`config.mk`:
```
export PLATFORM = asap7
export DESIGN_NAME = adder_16b_rr_arb
export DESIGN_NICKNAME = d
export VERILOG_FILES = /design/src/rtl/adder_16b_rr_arb.sv
export SDC_FILE = /design/constraint.sdc
export NUM_CORES = 1
export LEC_CHECK = 0
export BUFFER_PORTS_ARGS = -buffer_cell BUFx4_ASAP7_75t_R
export CORE_UTILIZATION = 50
export CORNER = WC
export CTS_CLUSTER_SIZE = 8
export DETAILED_ROUTE_END_ITERATION = 12
export HOLD_SLACK_MARGIN = 6.0
export PLACE_DENSITY_LB_ADDON = 0.1
export SETUP_SLACK_MARGIN = 15.0
export SYNTH_ARGS = -nofsm -noshare
export SYNTH_HDL_FRONTEND = slang
export SYNTH_HIERARCHICAL = 1
export SYNTH_MINIMUM_KEEP_SIZE = 0
export SYNTH_SLANG_ARGS = --single-unit
```
`constraint.sdc`:
```
# times in ps, capacitances in fF
create_clock -name clk -period 950 [get_ports clk]
set_clock_uncertainty 5 [all_clocks]
set_input_delay 237.5 -clock clk [delete_from_list [all_inputs] [get_ports clk]]
set_output_delay 237.5 -clock clk [all_outputs]
set_load 2 [all_outputs]
```
`src/rtl/adder_16b_rr_arb.sv`:
```
// Two requesters share one 16-bit parallel-prefix adder behind a round-robin arbiter.
// A single result register with valid/ready handshake allows one result per cycle.

module adder_16b_6l (
    input  logic [15:0] a_i,
    input  logic [15:0] b_i,
    output logic [15:0] sum_o,
    output logic        cout_o
);
    logic [15:0] p_bit;
    logic [15:0] g_acc;
    logic [15:0] p_acc;
    logic [15:0] g_nxt;
    logic [15:0] p_nxt;

    // Kogge-Stone prefix tree: four combine levels at spans 1, 2, 4, 8; carry-in is zero.
    always_comb begin
        // NOTE: blocking assignments here so each level reads the previous level's value in order.
        p_bit = a_i ^ b_i;
        g_acc = a_i & b_i;
        p_acc = p_bit;
        g_nxt = g_acc;
        p_nxt = p_acc;
        for (int lvl = 0; lvl < 4; lvl++) begin
            g_nxt = g_acc;
            p_nxt = p_acc;
            for (int i = (1 << lvl); i < 16; i++) begin
                g_nxt[i] = g_acc[i] | (p_acc[i] & g_acc[i - (1 << lvl)]);
                p_nxt[i] = p_acc[i] & p_acc[i - (1 << lvl)];
            end
            g_acc = g_nxt;
            p_acc = p_nxt;
        end
        sum_o  = p_bit ^ {g_acc[14:0], 1'b0};
        cout_o = g_acc[15];
    end
endmodule

module adder_16b_rr_arb #(
    parameter int PRIO_RESET = 0
) (
    input  logic        clk,
    input  logic        rst,
    input  logic        req0_valid,
    input  logic [15:0] req0_a,
    input  logic [15:0] req0_b,
    output logic        req0_ready,
    input  logic        req1_valid,
    input  logic [15:0] req1_a,
    input  logic [15:0] req1_b,
    output logic        req1_ready,
    output logic        res_valid,
    input  logic        res_ready,
    output logic [15:0] res_sum,
    output logic        res_cout,
    output logic        res_id,
    output logic [15:0] ops0_cnt,
    output logic [15:0] ops1_cnt
);
    typedef enum logic {EMPTY = 1'b0, FULL = 1'b1} state_e;

    state_e      state_q;
    logic [15:0] sum_q;
    logic        cout_q;
    logic        id_q;
    logic        last_served_q;
    logic [15:0] ops0_q;
    logic [15:0] ops1_q;

    logic        can_accept;
    logic        grant_vld;
    logic        grant_id;
    logic        xfer;
    logic [15:0] op_a;
    logic [15:0] op_b;
    logic [15:0] sum_d;
    logic        cout_d;

    assign can_accept = (state_q == EMPTY) || res_ready;

    always_comb begin
        // NOTE: every always_comb output gets a default first so no path infers a latch.
        grant_vld = req0_valid || req1_valid;
        grant_id  = 1'b0;
        if (req0_valid && req1_valid) begin
            grant_id = ~last_served_q;
        end else if (req1_valid) begin
            grant_id = 1'b1;
        end
    end

    // Reset blocks acceptance so nothing is lost in a cycle that is being cleared.
    assign xfer       = grant_vld && can_accept && !rst;
    assign req0_ready = xfer && (grant_id == 1'b0);
    assign req1_ready = xfer && (grant_id == 1'b1);

    assign op_a = grant_id ? req1_a : req0_a;
    assign op_b = grant_id ? req1_b : req0_b;

    adder_16b_6l u_adder (
        .a_i    (op_a),
        .b_i    (op_b),
        .sum_o  (sum_d),
        .cout_o (cout_d)
    );

    always_ff @(posedge clk) begin
        // NOTE: sequential state uses non-blocking assignments only.
        if (rst) begin
            state_q       <= EMPTY;
            sum_q         <= 16'h0000;
            cout_q        <= 1'b0;
            id_q          <= 1'b0;
            last_served_q <= (PRIO_RESET == 0);
            ops0_q        <= 16'h0000;
            ops1_q        <= 16'h0000;
        end else if (xfer) begin
            state_q       <= FULL;
            sum_q         <= sum_d;
            cout_q        <= cout_d;
            id_q          <= grant_id;
            last_served_q <= grant_id;
            if (grant_id) begin
                ops1_q <= ops1_q + 16'd1;
            end else begin
                ops0_q <= ops0_q + 16'd1;
            end
        end else if (state_q == FULL && res_ready) begin
            state_q <= EMPTY;
        end
    end

    assign res_valid = (state_q == FULL);
    assign res_sum   = sum_q;
    assign res_cout  = cout_q;
    assign res_id    = id_q;
    assign ops0_cnt  = ops0_q;
    assign ops1_cnt  = ops1_q;
endmodule
```
==> impl_results.md, run 1 <==
- Status: finished clean
- Hold endpoint: res_sum[10]$_SDFFE_PP0P_
- CP endpoint kind: register
- Post-route DRC: 0
- TritonRoute pass-1 iters: 2
- Vias per cell: between 6 and 7
- Skew-Pair Late Insertion Delay: around 85 ps
- Share of layout cells above drive strength 1: approximately 50%
- Leakage Power: around 1000 nW
- Slowest stage delay, CP: roughly 76 ps
- Tot GR Track Use: 8.44%
- Top area cells in the synthesized netlist: DFFHQNx1 (27%), AND2x2 (10%), AO21x1 (7.5%)
- Vias in the first global route: 4274
- CTS Buf Count: 5
- Post-synth ARST share: 0%
- Count leader, synth: AND2x2
- Max-cap violation count: 0
- Slowest CP cell: AO32x1
- Synth top cells by count: AND2x2 (66), INVx1 (61), DFFHQNx1 (52), AO21x1 (49), OAI21x1 (34)
- Max Freq: 1280 MHz
- Routed via count: 4394
- Slew headroom: 31.0%
- Num Clock Sinks: 52
- Final antenna-violating net count: 0
- IO Port Bufs: around 120
- Grt M4 use: under 10%
- Seq/Total Area, Yosys: a little over a quarter
- H-tree levels: 2
- Total gr overflow: 0
- Crit Path Class: input port to register
- Worst-path fanout max: 28
- Nets: 664
- # setup viols final: 0
- Psw: approximately 0.048 mW
- R2R Path Start: last_served_q$_SDFFE_PP1P_
- Crit-path cells: BUFx4 -> INVx1 -> OA21x2 -> BUFx3 -> AND2x2 -> AO21x1 -> OR2x2 -> OA221x2 -> AO32x1 -> AO32x1 -> OR5x1 -> OA21x2
- Sw frac: about a third
- Fin util: a little under two thirds
- Post-synth top flop: DFFHQNx1
- Syn nets: 553
- DRT Wirelength: between 1000 and 1500 µm
- Initial core utilization: ~51%
- FF/Latch Area: between 15 and 20 µm²
- Setup slack, reg-to-reg: 271 ps
- Layout fillers: 633
- Avg Cell Area, Syn: approximately 0.12 µm²
- Core footprint: about 110 µm²
- FF-to-FF End: res_sum[14]$_SDFFE_PP0P_
- Worst Tran Pin Value: 221 ps
- TNS Setup: 0 ps
- N_diodes: 0
- Most used routing layer: M2
- Max-slew violations: 0
- Top cell type's share of synthesized area: approximately a quarter
- CTS Hold Bufs: 0
- Logic pwr share: between 40% and 50%
- Worst EP arrival: 860 ps
- Area leader, netlist: DFFHQNx1
- CP required: roughly 1000 ps
- Yosys Warn Count: 33
- Hpwl dp: 929 µm
- Int Power: a little over 0.1 mW
- M3 Use GR: between 10% and 20%
- Die Wd: approximately 13 µm
- First-pass GRT wire length: 1870 µm
- CTS tree: done
- Part of the cycle the worst path needs: slightly above 80%
- Clock power frac: 17.2%
- Min-Delay Startpoint: res_sum[10]$_SDFFE_PP0P_
- Distinct cells, synth: 33
- RSZ-0062 raised after global routing: false
- Post-CTS sizing: 0
- Height of the chip: between 10 and 15 µm
- Setup bufs post-CTS: 0
- Hold Crit Class: register to register
- Fin. Hold Viols: 0
- Area growth syn-to-layout: 25.0%
- Cell Rows: 39
- Area occupied by multi-input gates: approximately 38 µm²
- Post-DR wirelength/cell: around 1.7 µm
- Num ports: ~120
- Power Density: about 2100 nW/µm²
- DR iter-0 viols: 66
- Die area: 161 µm²
- Max VDD drop: 1.03 mV
- Fin crit period: slightly below 800 ps
- Sequential Power Share: a little under two fifths
- Number of synthesized register bits: 52
- Largest net degree at the start of global routing: 35
- Clock-pin slew on the worst setup and hold paths: 44 ps
- FF-to-FF path depth: 10
- Cell Area, Synth: roughly 57 µm²
- CTS root buf: BUFx4
- Startpoint Class: input port
- Hold path depth: 2
- Gp weighted congestion: ~0.56
- Post-Syn Instances: around 480
- M2 Track Usage GR: a little over a fifth
- CTS max path bufs: 2
==> power by group through the flow <==
stage	Sequential (mW)	Clock, mW	Combinational, mW
2_1_floorplan	0.0602	0	0.0517
4_1_cts	0.0584	0.0265	0.0677
3_3_place_gp	0.0605	0	0.0669
5_1_grt	0.0587	0.0280	0.0707
6_report	0.0584	0.0261	0.0674
3_5_place_dp	0.0606	0	0.0676
==> cell families (layout without fill, tap and decap cells) <==
family	count (synthesis)	in the layout	share of synthesized area, %
xor+xnor	38	38	10.7
compound gates	129	129	25.3
simple gates	170	170	27.1
fa+ha+maj	11	11	2.66
buf+inv	83	195	7.62
flops	52	52	26.6
==> how the worst max path moves through the flow <==
stage | to | cells after the start | slack (ps) | from
after CTS | res_sum[14]$_SDFFE_PP0P_ | 12 | 168 | req0_valid
after floorplan | res_sum[14]$_SDFFE_PP0P_ | 14 | 126 | req0_valid
after global routing | res_sum[14]$_SDFFE_PP0P_ | 12 | 153 | req0_valid
after detailed placement | res_sum[14]$_SDFFE_PP0P_ | 12 | 77 | req0_valid
final | res_sum[14]$_SDFFE_PP0P_ | 12 | 168 | req0_valid
after global placement | res_sum[14]$_SDFFE_PP0P_ | 12 | 84 | req0_valid
==> metal layers <==
metal,part of all wire (%),wire length [µm],vias up
M1,-,-,1871
M2,44,491,2252
M3,42,471,210
M4,9.4,105,61
M5,4.2,47,0
M6,0,0,0
M7,0,0,-
==> placed cells by master, fill, tap and decap left out <==
cell type | Yosys | routed
AND2x2 | 66 | 66
AND3x1 | 25 | 25
AND3x2 | 2 | 2
AND4x1 | 9 | 9
AO211x2 | 2 | 2
AO21x1 | 49 | 49
AO221x1 | 5 | 5
AO22x1 | 1 | 1
AO31x2 | 2 | 2
AO32x1 | 5 | 5
AOI211x1 | 2 | 2
AOI21x1 | 2 | 2
BUFx2 | 21 | 2
BUFx3 | 0 | 2
BUFx4 | 0 | 126
BUFx6f | 1 | 2
DFFHQNx1 | 52 | 52
FAx1 | 1 | 1
INVx1 | 61 | 61
INVx3 | 0 | 1
INVx6 | 0 | 1
MAJx2 | 10 | 10
NAND2x1 | 7 | 7
NOR2x1 | 4 | 4
NOR3x1 | 1 | 1
OA211x2 | 5 | 5
OA21x2 | 19 | 19
OA221x2 | 2 | 2
OA31x2 | 1 | 1
OAI21x1 | 34 | 34
OR2x2 | 15 | 15
OR3x1 | 25 | 25
OR4x1 | 7 | 7
OR5x1 | 9 | 9
XNOR2x1 | 1 | 1
XNOR2x2 | 15 | 15
XOR2x2 | 22 | 22
==> state kept, by name, indices dropped and copies added (netlist names) <==
| signal | flops |
|---|---|
| last_served_q | 1 |
| ops0_cnt | 16 |
| ops1_cnt | 16 |
| res_cout | 1 |
| res_id | 1 |
| res_sum | 16 |
| res_valid | 1 |
==> critical path: cells and delay by family <==
family / cells / cell delay, ps
AND/OR/NAND/NOR: 3 / 164
buffers and inverters: 3 / 115
AO/OA/AOI/OAI: 6 / 338
==> layout make-up <==
type                       count  area share [%]
multi-input combinational    348            52.6
sequential                    52            21.3
timing repair buffer         126            18.1
inverter                      61            3.74
tap                           78            3.19
clock buffer                   6           0.818
clock inverter                 2           0.266
==> through the flow <==
stage               setup WS (ps)  total power [mW]  instance area, µm²  hold WS, ps  instances
floorplan                     126             0.112                57.0         92.9        483
global placement             83.9             0.127                70.5         95.1        665
detailed placement           77.3             0.128                70.5         95.4        665
CTS                           168             0.153                71.3         94.9        673
global route                  153             0.157                71.3         97.9        673
finish                        168             0.152                71.3         94.4        673
Power figures use the tool's default switching activity.
==> run 2, diff against run 1 <==
Clock period 950 ps to 780 ps, I/O delays scaled along.
==> run 2 against run 1 <==
Effect of this change: wire length increased by 0.54%; core utilization increased by 1.2 points; global-route usage about the same; critical path type unchanged.
==> impl_results.md, run 2 (synthesis gave the netlist of run 1 again) <==
- IO Port Bufs: 121 (unchanged)
- Slowest CP cell: XOR2x2 (was AO32x1)
- Height of the chip: 12.7 µm (unchanged)
- CP endpoint kind: register (unchanged)
- Fin util: 64.8% (was 63.6%)
- Core footprint: 112 µm² (unchanged)
- TNS Setup: 0 ps (unchanged)
- Pwr Total: 0.190 mW (was 0.152 mW)
- Worst Tran Pin Value: 169 ps (was 221 ps)
- Num Clock Sinks: 52 (unchanged)
- Tot GR Track Use: 8.44% (about the same)
- M3 wire len: 466 µm (was 471 µm)
- DR iter-0 viols: 105 (was 66)
- Clock power frac: 18.3% (was 17.2%)
- Logic pwr share: 44.3% (was 44.4%)
- WL M2: 496 µm (was 491 µm)
- Num ports: 122 (unchanged)
- Status: finished clean (unchanged)
- FF-to-FF End: res_sum[12]$_SDFFE_PP0P_ (was res_sum[14]$_SDFFE_PP0P_)
- Max Freq: between 1000 and 1500 MHz
- Vias in the first global route: 4232 (was 4274)
- Startpoint Class: input port (unchanged)
- Vias per cell: 6.53 (about the same)
- Hold Crit Class: register to register (unchanged)
- Psw: 0.0582 mW (was 0.0479 mW)
- Post-DR wirelength/cell: 1.63 µm (was 1.66 µm)
- Area growth syn-to-layout: 27.4% (was 25.0%)
- Setup bufs post-CTS: 0 (unchanged)
- Initial core utilization: 50.9% (unchanged)
- Die Wd: 12.7 µm (unchanged)
- Hold endpoint: res_sum[10]$_SDFFE_PP0P_ (unchanged)
- Slowest stage delay, CP: 67 ps (was 76 ps)
- CP dominant cell by count: OA21x2
- Cell Rows: 39 (unchanged)
- N_diodes: 0 (unchanged)
- R2R Path Start: last_served_q$_SDFFE_PP1P_ (unchanged)
- Commonest non-fill, non-tap cell in the layout: BUFx4 (unchanged)
- Slew headroom: 47.2% (was 31.0%)
- Crit-path cells: BUFx4 -> INVx1 -> OA21x2 -> BUFx6f -> AND2x2 -> AO21x1 -> XOR2x2 -> AND4x1 -> AO32x1 -> BUFx2 -> AOI211x1 -> XNOR2x2 -> OA21x2 (was BUFx4 -> INVx1 -> OA21x2 -> BUFx3 -> AND2x2 -> AO21x1 -> OR2x2 -> OA221x2 -> AO32x1 -> AO32x1 -> OR5x1 -> OA21x2)
- Worst-path fanout max: 28 (unchanged)
- Routed via count: 4487 (was 4394)
- Post-CTS sizing: 0 (unchanged)
- Hpwl dp: 960 µm (was 929 µm)
- Final antenna-violating net count: 0 (unchanged)
- CP required: 839 ps (was 1028 ps)
- Dpl cell area: 71.5 µm² (was 70.5 µm²)
- Largest net degree at the start of global routing: 34 (was 35)
- Power Density: 2610 nW/µm² (was 2130 nW/µm²)
- Max VDD drop: 1.58 mV (was 1.03 mV)
- WL M4: 113 µm (was 105 µm)
- DR top layer: M5 (unchanged)
- Clock-pin slew on the worst setup and hold paths: 44 ps (about the same)
- Sequential Power Share: 37.4% (was 38.4%)
- H-tree levels: 2 (unchanged)
- TritonRoute pass-1 iters: 3 (was 2)
- Fin Hold WS: 93.8 ps (was 94.4 ps)
- Post-route DRC: 0 (unchanged)
- Skew-Pair Late Insertion Delay: 85 ps (about the same)
- Max-slew violations: 0 (unchanged)
- Max-cap violation count: 0 (unchanged)
- CTS Hold Bufs: 0 (unchanged)
- Share of layout cells above drive strength 1: 50.7% (was 49.6%)
- Int Power: 0.131 mW (was 0.103 mW)
- Leakage Power: 1000 nW (was 983 nW)
- Worst EP arrival: 757 ps (was 860 ps)
- First-pass GRT wire length: 1860 µm (was 1870 µm)
- # setup viols final: 0 (unchanged)
- Fin. Hold Viols: 0 (unchanged)
- FF-to-FF path depth: 11 (was 10)
- CTS root buf: BUFx4 (unchanged)
- CTS tree: done (unchanged)
- Hold path depth: 2 (unchanged)
- Total gr overflow: 0 (unchanged)
- Gp weighted congestion: 0.585 (was 0.555)
- Nets: 678 (was 664)
- DRT Wirelength: 1120 µm (about the same)
- Fin crit period: roughly 700 ps
- Setup slack, reg-to-reg: 140 ps (was 271 ps)
- Min-Delay Startpoint: res_sum[10]$_SDFFE_PP0P_ (unchanged)
- Die area: 161 µm² (unchanged)
- CTS max path bufs: 2 (unchanged)
- Layout fillers: 624 (was 633)
- Crit Path Class: input port to register (unchanged)
- Sw frac: 30.7% (was 31.5%)
- Final Cell Area: 72.6 µm² (was 71.3 µm²)
- Part of the cycle the worst path needs: approximately nine tenths
- CTS Buf Count: 5 (unchanged)
- Commonest cells after routing, fill and taps aside: BUFx4 (126), AND2x2 (66), INVx1 (61) (unchanged)
- RSZ-0062 raised after global routing: false (unchanged)
-- run 2: worst max path at each step --
stage               start                        to  slack, ps  cells past startpoint
3_5_place_dp   req0_valid  res_sum[12]$_SDFFE_PP0P_         -8                     13
2_1_floorplan  req0_valid  res_sum[14]$_SDFFE_PP0P_         16                     14
5_1_grt        req0_valid  res_sum[12]$_SDFFE_PP0P_         62                     13
4_1_cts        req0_valid  res_sum[12]$_SDFFE_PP0P_         85                     13
3_3_place_gp   req0_valid  res_sum[12]$_SDFFE_PP0P_       -0.2                     13
6_report       req0_valid  res_sum[12]$_SDFFE_PP0P_         82                     13
-- run 2: metrics by stage --
stage	instances	setup slack, ps
CTS	687	85.0
global route	687	62.4
global placement	679	-0.159
finish	687	81.7
detailed placement	679	-7.88
floorplan	483	16.1
-- run 2: critical path: cells and delay by family --
family / cells / cell delay (ps)
xor gates and xnor gates: 2 / 114
buffers and inverters: 4 / 143
and+or+nand+nor: 2 / 85
AOI/OAI and AO/OA: 5 / 212
-- run 2: power groups by stage --
stage	sequential, mW	combinational [mW]	clock (mW)
6_report	0.0710	0.0840	0.0348
3_3_place_gp	0.0737	0.0836	0
3_5_place_dp	0.0738	0.0843	0
4_1_cts	0.0711	0.0844	0.0354
5_1_grt	0.0713	0.0881	0.0374
2_1_floorplan	0.0733	0.0631	0
-- run 2: area by class of cell --
type	instances	area [µm²]	share of cell area, %
clock buffers	7	0.787	1.08
clock inverters	1	0.321	0.442
inverters	61	2.67	3.67
multi-input cells	348	37.5	51.7
flip-flops and latches	52	15.2	20.9
well taps	78	2.27	3.13
repair buffers	140	13.9	19.1
-- run 2: per-layer routing --
layer	global-route usage, %	up-vias
M6	0	0
M4	3.80	57
M1	-	1900
M2	21.3	2288
M3	14.2	242
M7	0	-
M5	2.43	0
==> run 3, diff against run 2 <==
Settings changed: RECOVER_POWER from default to 100.
==> run 3 against run 2 <==
Effect of this change: final cell count unchanged; non-clock buffer count unchanged; setup slack unchanged; sequential share of layout area about the same; critical path type unchanged; largest cell class unchanged; highest routed layer unchanged.
==> impl_results.md, run 3 (synthesis gave the netlist of run 1 again) <==
- CP required: 839 ps (about the same)
- Inst Count DP: 679 (unchanged)
- Commonest non-fill, non-tap cell in the layout: BUFx4 (unchanged)
- Hold path depth: 2 (unchanged)
- IO Port Bufs: 121 (unchanged)
- CP endpoint kind: register (unchanged)
- CTS max path bufs: 2 (unchanged)
- Gp weighted congestion: 0.585 (unchanged)
- Max-slew violations: 0 (unchanged)
- Num ports: 122 (unchanged)
- CTS tree: done (unchanged)
- Worst-path fanout max: 28 (unchanged)
- Worst EP arrival: 757 ps (about the same)
- Fin. Hold Viols: 0 (unchanged)
- Post-DR wirelength/cell: 1.63 µm (about the same)
- Die area: 161 µm² (unchanged)
- Tot GR Track Use: 8.44% (unchanged)
- Final antenna-violating net count: 0 (unchanged)
- # setup viols final: 0 (unchanged)
- Fin util: 64.8% (about the same)
- Setup slack after layout: 81.7 ps (unchanged)
- FF-to-FF path depth: 11 (unchanged)
- Max-cap violation count: 0 (unchanged)
- Pwr Total: 0.190 mW (about the same)
- Core footprint: 112 µm² (unchanged)
- CTS root buf: BUFx4 (unchanged)
- H-tree levels: 2 (unchanged)
- Share of layout cells above drive strength 1: 50.7% (unchanged)
- Part of the cycle the worst path needs: 89.5% (unchanged)
- Vias per cell: 6.53 (unchanged)
- CTS Hold Bufs: 0 (unchanged)
- Cell Rows: 39 (unchanged)
- TNS Setup: 0 ps (unchanged)
- TritonRoute pass-1 iters: 3 (unchanged)
- Post-CTS sizing: 0 (unchanged)
- DRT Wirelength: 1120 µm (about the same)
- Vias in the first global route: 4232 (unchanged)
- Hpwl dp: 960 µm (unchanged)
- Total gr overflow: 0 (unchanged)
- RSZ-0062 raised after global routing: false (unchanged)
- Fin Hold WS: 93.8 ps (unchanged)
- Setup bufs post-CTS: 0 (unchanged)
- Hold Crit Class: register to register (unchanged)
- Die Wd: 12.7 µm (unchanged)
- Startpoint Class: input port (unchanged)
- Layout Cells excl Fill: 687 (unchanged)
- Height of the chip: 12.7 µm (unchanged)
- Skew-Pair Late Insertion Delay: 85 ps (about the same)
- Area growth syn-to-layout: 27.3% (was 27.4%)
- CTS Buf Count: 5 (unchanged)
- Fin crit period: 698 ps (unchanged)
- N_diodes: 0 (unchanged)
- Largest net degree at the start of global routing: 34 (unchanged)
- Dpl cell area: 71.5 µm² (unchanged)
- DR iter-0 viols: 105 (unchanged)
- Commonest cells after routing, fill and taps aside: BUFx4 (125), AND2x2 (66), INVx1 (61) (was BUFx4 (126), AND2x2 (66), INVx1 (61))
- Slowest CP cell: XOR2x2 (unchanged)
- Post-route DRC: 0 (unchanged)
- Crit-path cells: BUFx4 -> INVx1 -> OA21x2 -> BUFx6f -> AND2x2 -> AO21x1 -> XOR2x2 -> AND4x1 -> AO32x1 -> BUFx2 -> AOI211x1 -> XNOR2x2 -> OA21x2 (unchanged)
- Clock-pin slew on the worst setup and hold paths: 44 ps (about the same)
- Slowest stage delay, CP: 67 ps (about the same)
- Slew headroom: 42.5% (was 47.2%)
- Status: finished clean (unchanged)
- Final Cell Area: 72.6 µm² (about the same)
- Worst Tran Pin Value: 184 ps (was 169 ps)
- Routed via count: 4487 (unchanged)
- Max Freq: 1430 MHz (unchanged)
- Crit Path Class: input port to register (unchanged)
- Max VDD drop: 1.58 mV (about the same)
- Num Clock Sinks: 52 (unchanged)
- Initial core utilization: 50.9% (unchanged)
- Power Density: 2620 nW/µm² (was 2610 nW/µm²)
- Leakage Power: 1000 nW (about the same)
- First-pass GRT wire length: 1860 µm (unchanged)
- CP dominant cell by count: OA21x2 (unchanged)
- Worst slack, placed: -7.88 ps (unchanged)
- Nets: 678 (unchanged)
==> run 3: cell count changes in the layout (fill, tap and decap cells not counted) <==
cell | previous run | this run
BUFx2 | 17 | 18
BUFx4 | 126 | 125
==> run 3: layout make-up <==
type	count	area [µm²]
inverter	61	2.67
clock buffer	7	0.787
multi-input combinational	348	37.5
fill	624	39.4
tap	78	2.27
sequential	52	15.2
timing repair buffer	140	13.9
clock inverter	1	0.321
==> run 3: worst paths after layout <==
check	from	end	slack, ps
hold reg to reg	res_sum[10]$_SDFFE_PP0P_	res_sum[10]$_SDFFE_PP0P_	94
setup / recovery	req0_valid	res_sum[12]$_SDFFE_PP0P_	82
hold / removal	res_sum[10]$_SDFFE_PP0P_	res_sum[10]$_SDFFE_PP0P_	94
setup reg to reg	last_served_q$_SDFFE_PP1P_	res_sum[12]$_SDFFE_PP0P_	140
==> run 3: report_power, final <==
group / leakage [nW] / internal, mW / total, mW / switching, mW
Combinational: 843 / 0.0478 / 0.0840 / 0.0354
Sequential: 141 / 0.0677 / 0.0710 / 0.00314
Clock: 15.3 / 0.0151 / 0.0348 / 0.0197
Total: 1000 / 0.131 / 0.190 / 0.0582
==> run 3: routing by layer <==
metal / GRT usage (%) / vias up / wire length, µm
M6: 0 / 0 / 0
M7: 0 / - / 0
M1: - / 1900 / -
M3: 14.2 / 242 / 466
M2: 21.3 / 2288 / 496
M4: 3.80 / 57 / 113
M5: 2.43 / 0 / 46
==> run 3: worst max-delay path, delay by kind of cell <==
kind,cells,cell delay [ps]
buf+inv,4,143
xor+xnor,2,114
simple gates,2,85
compound gates,5,212
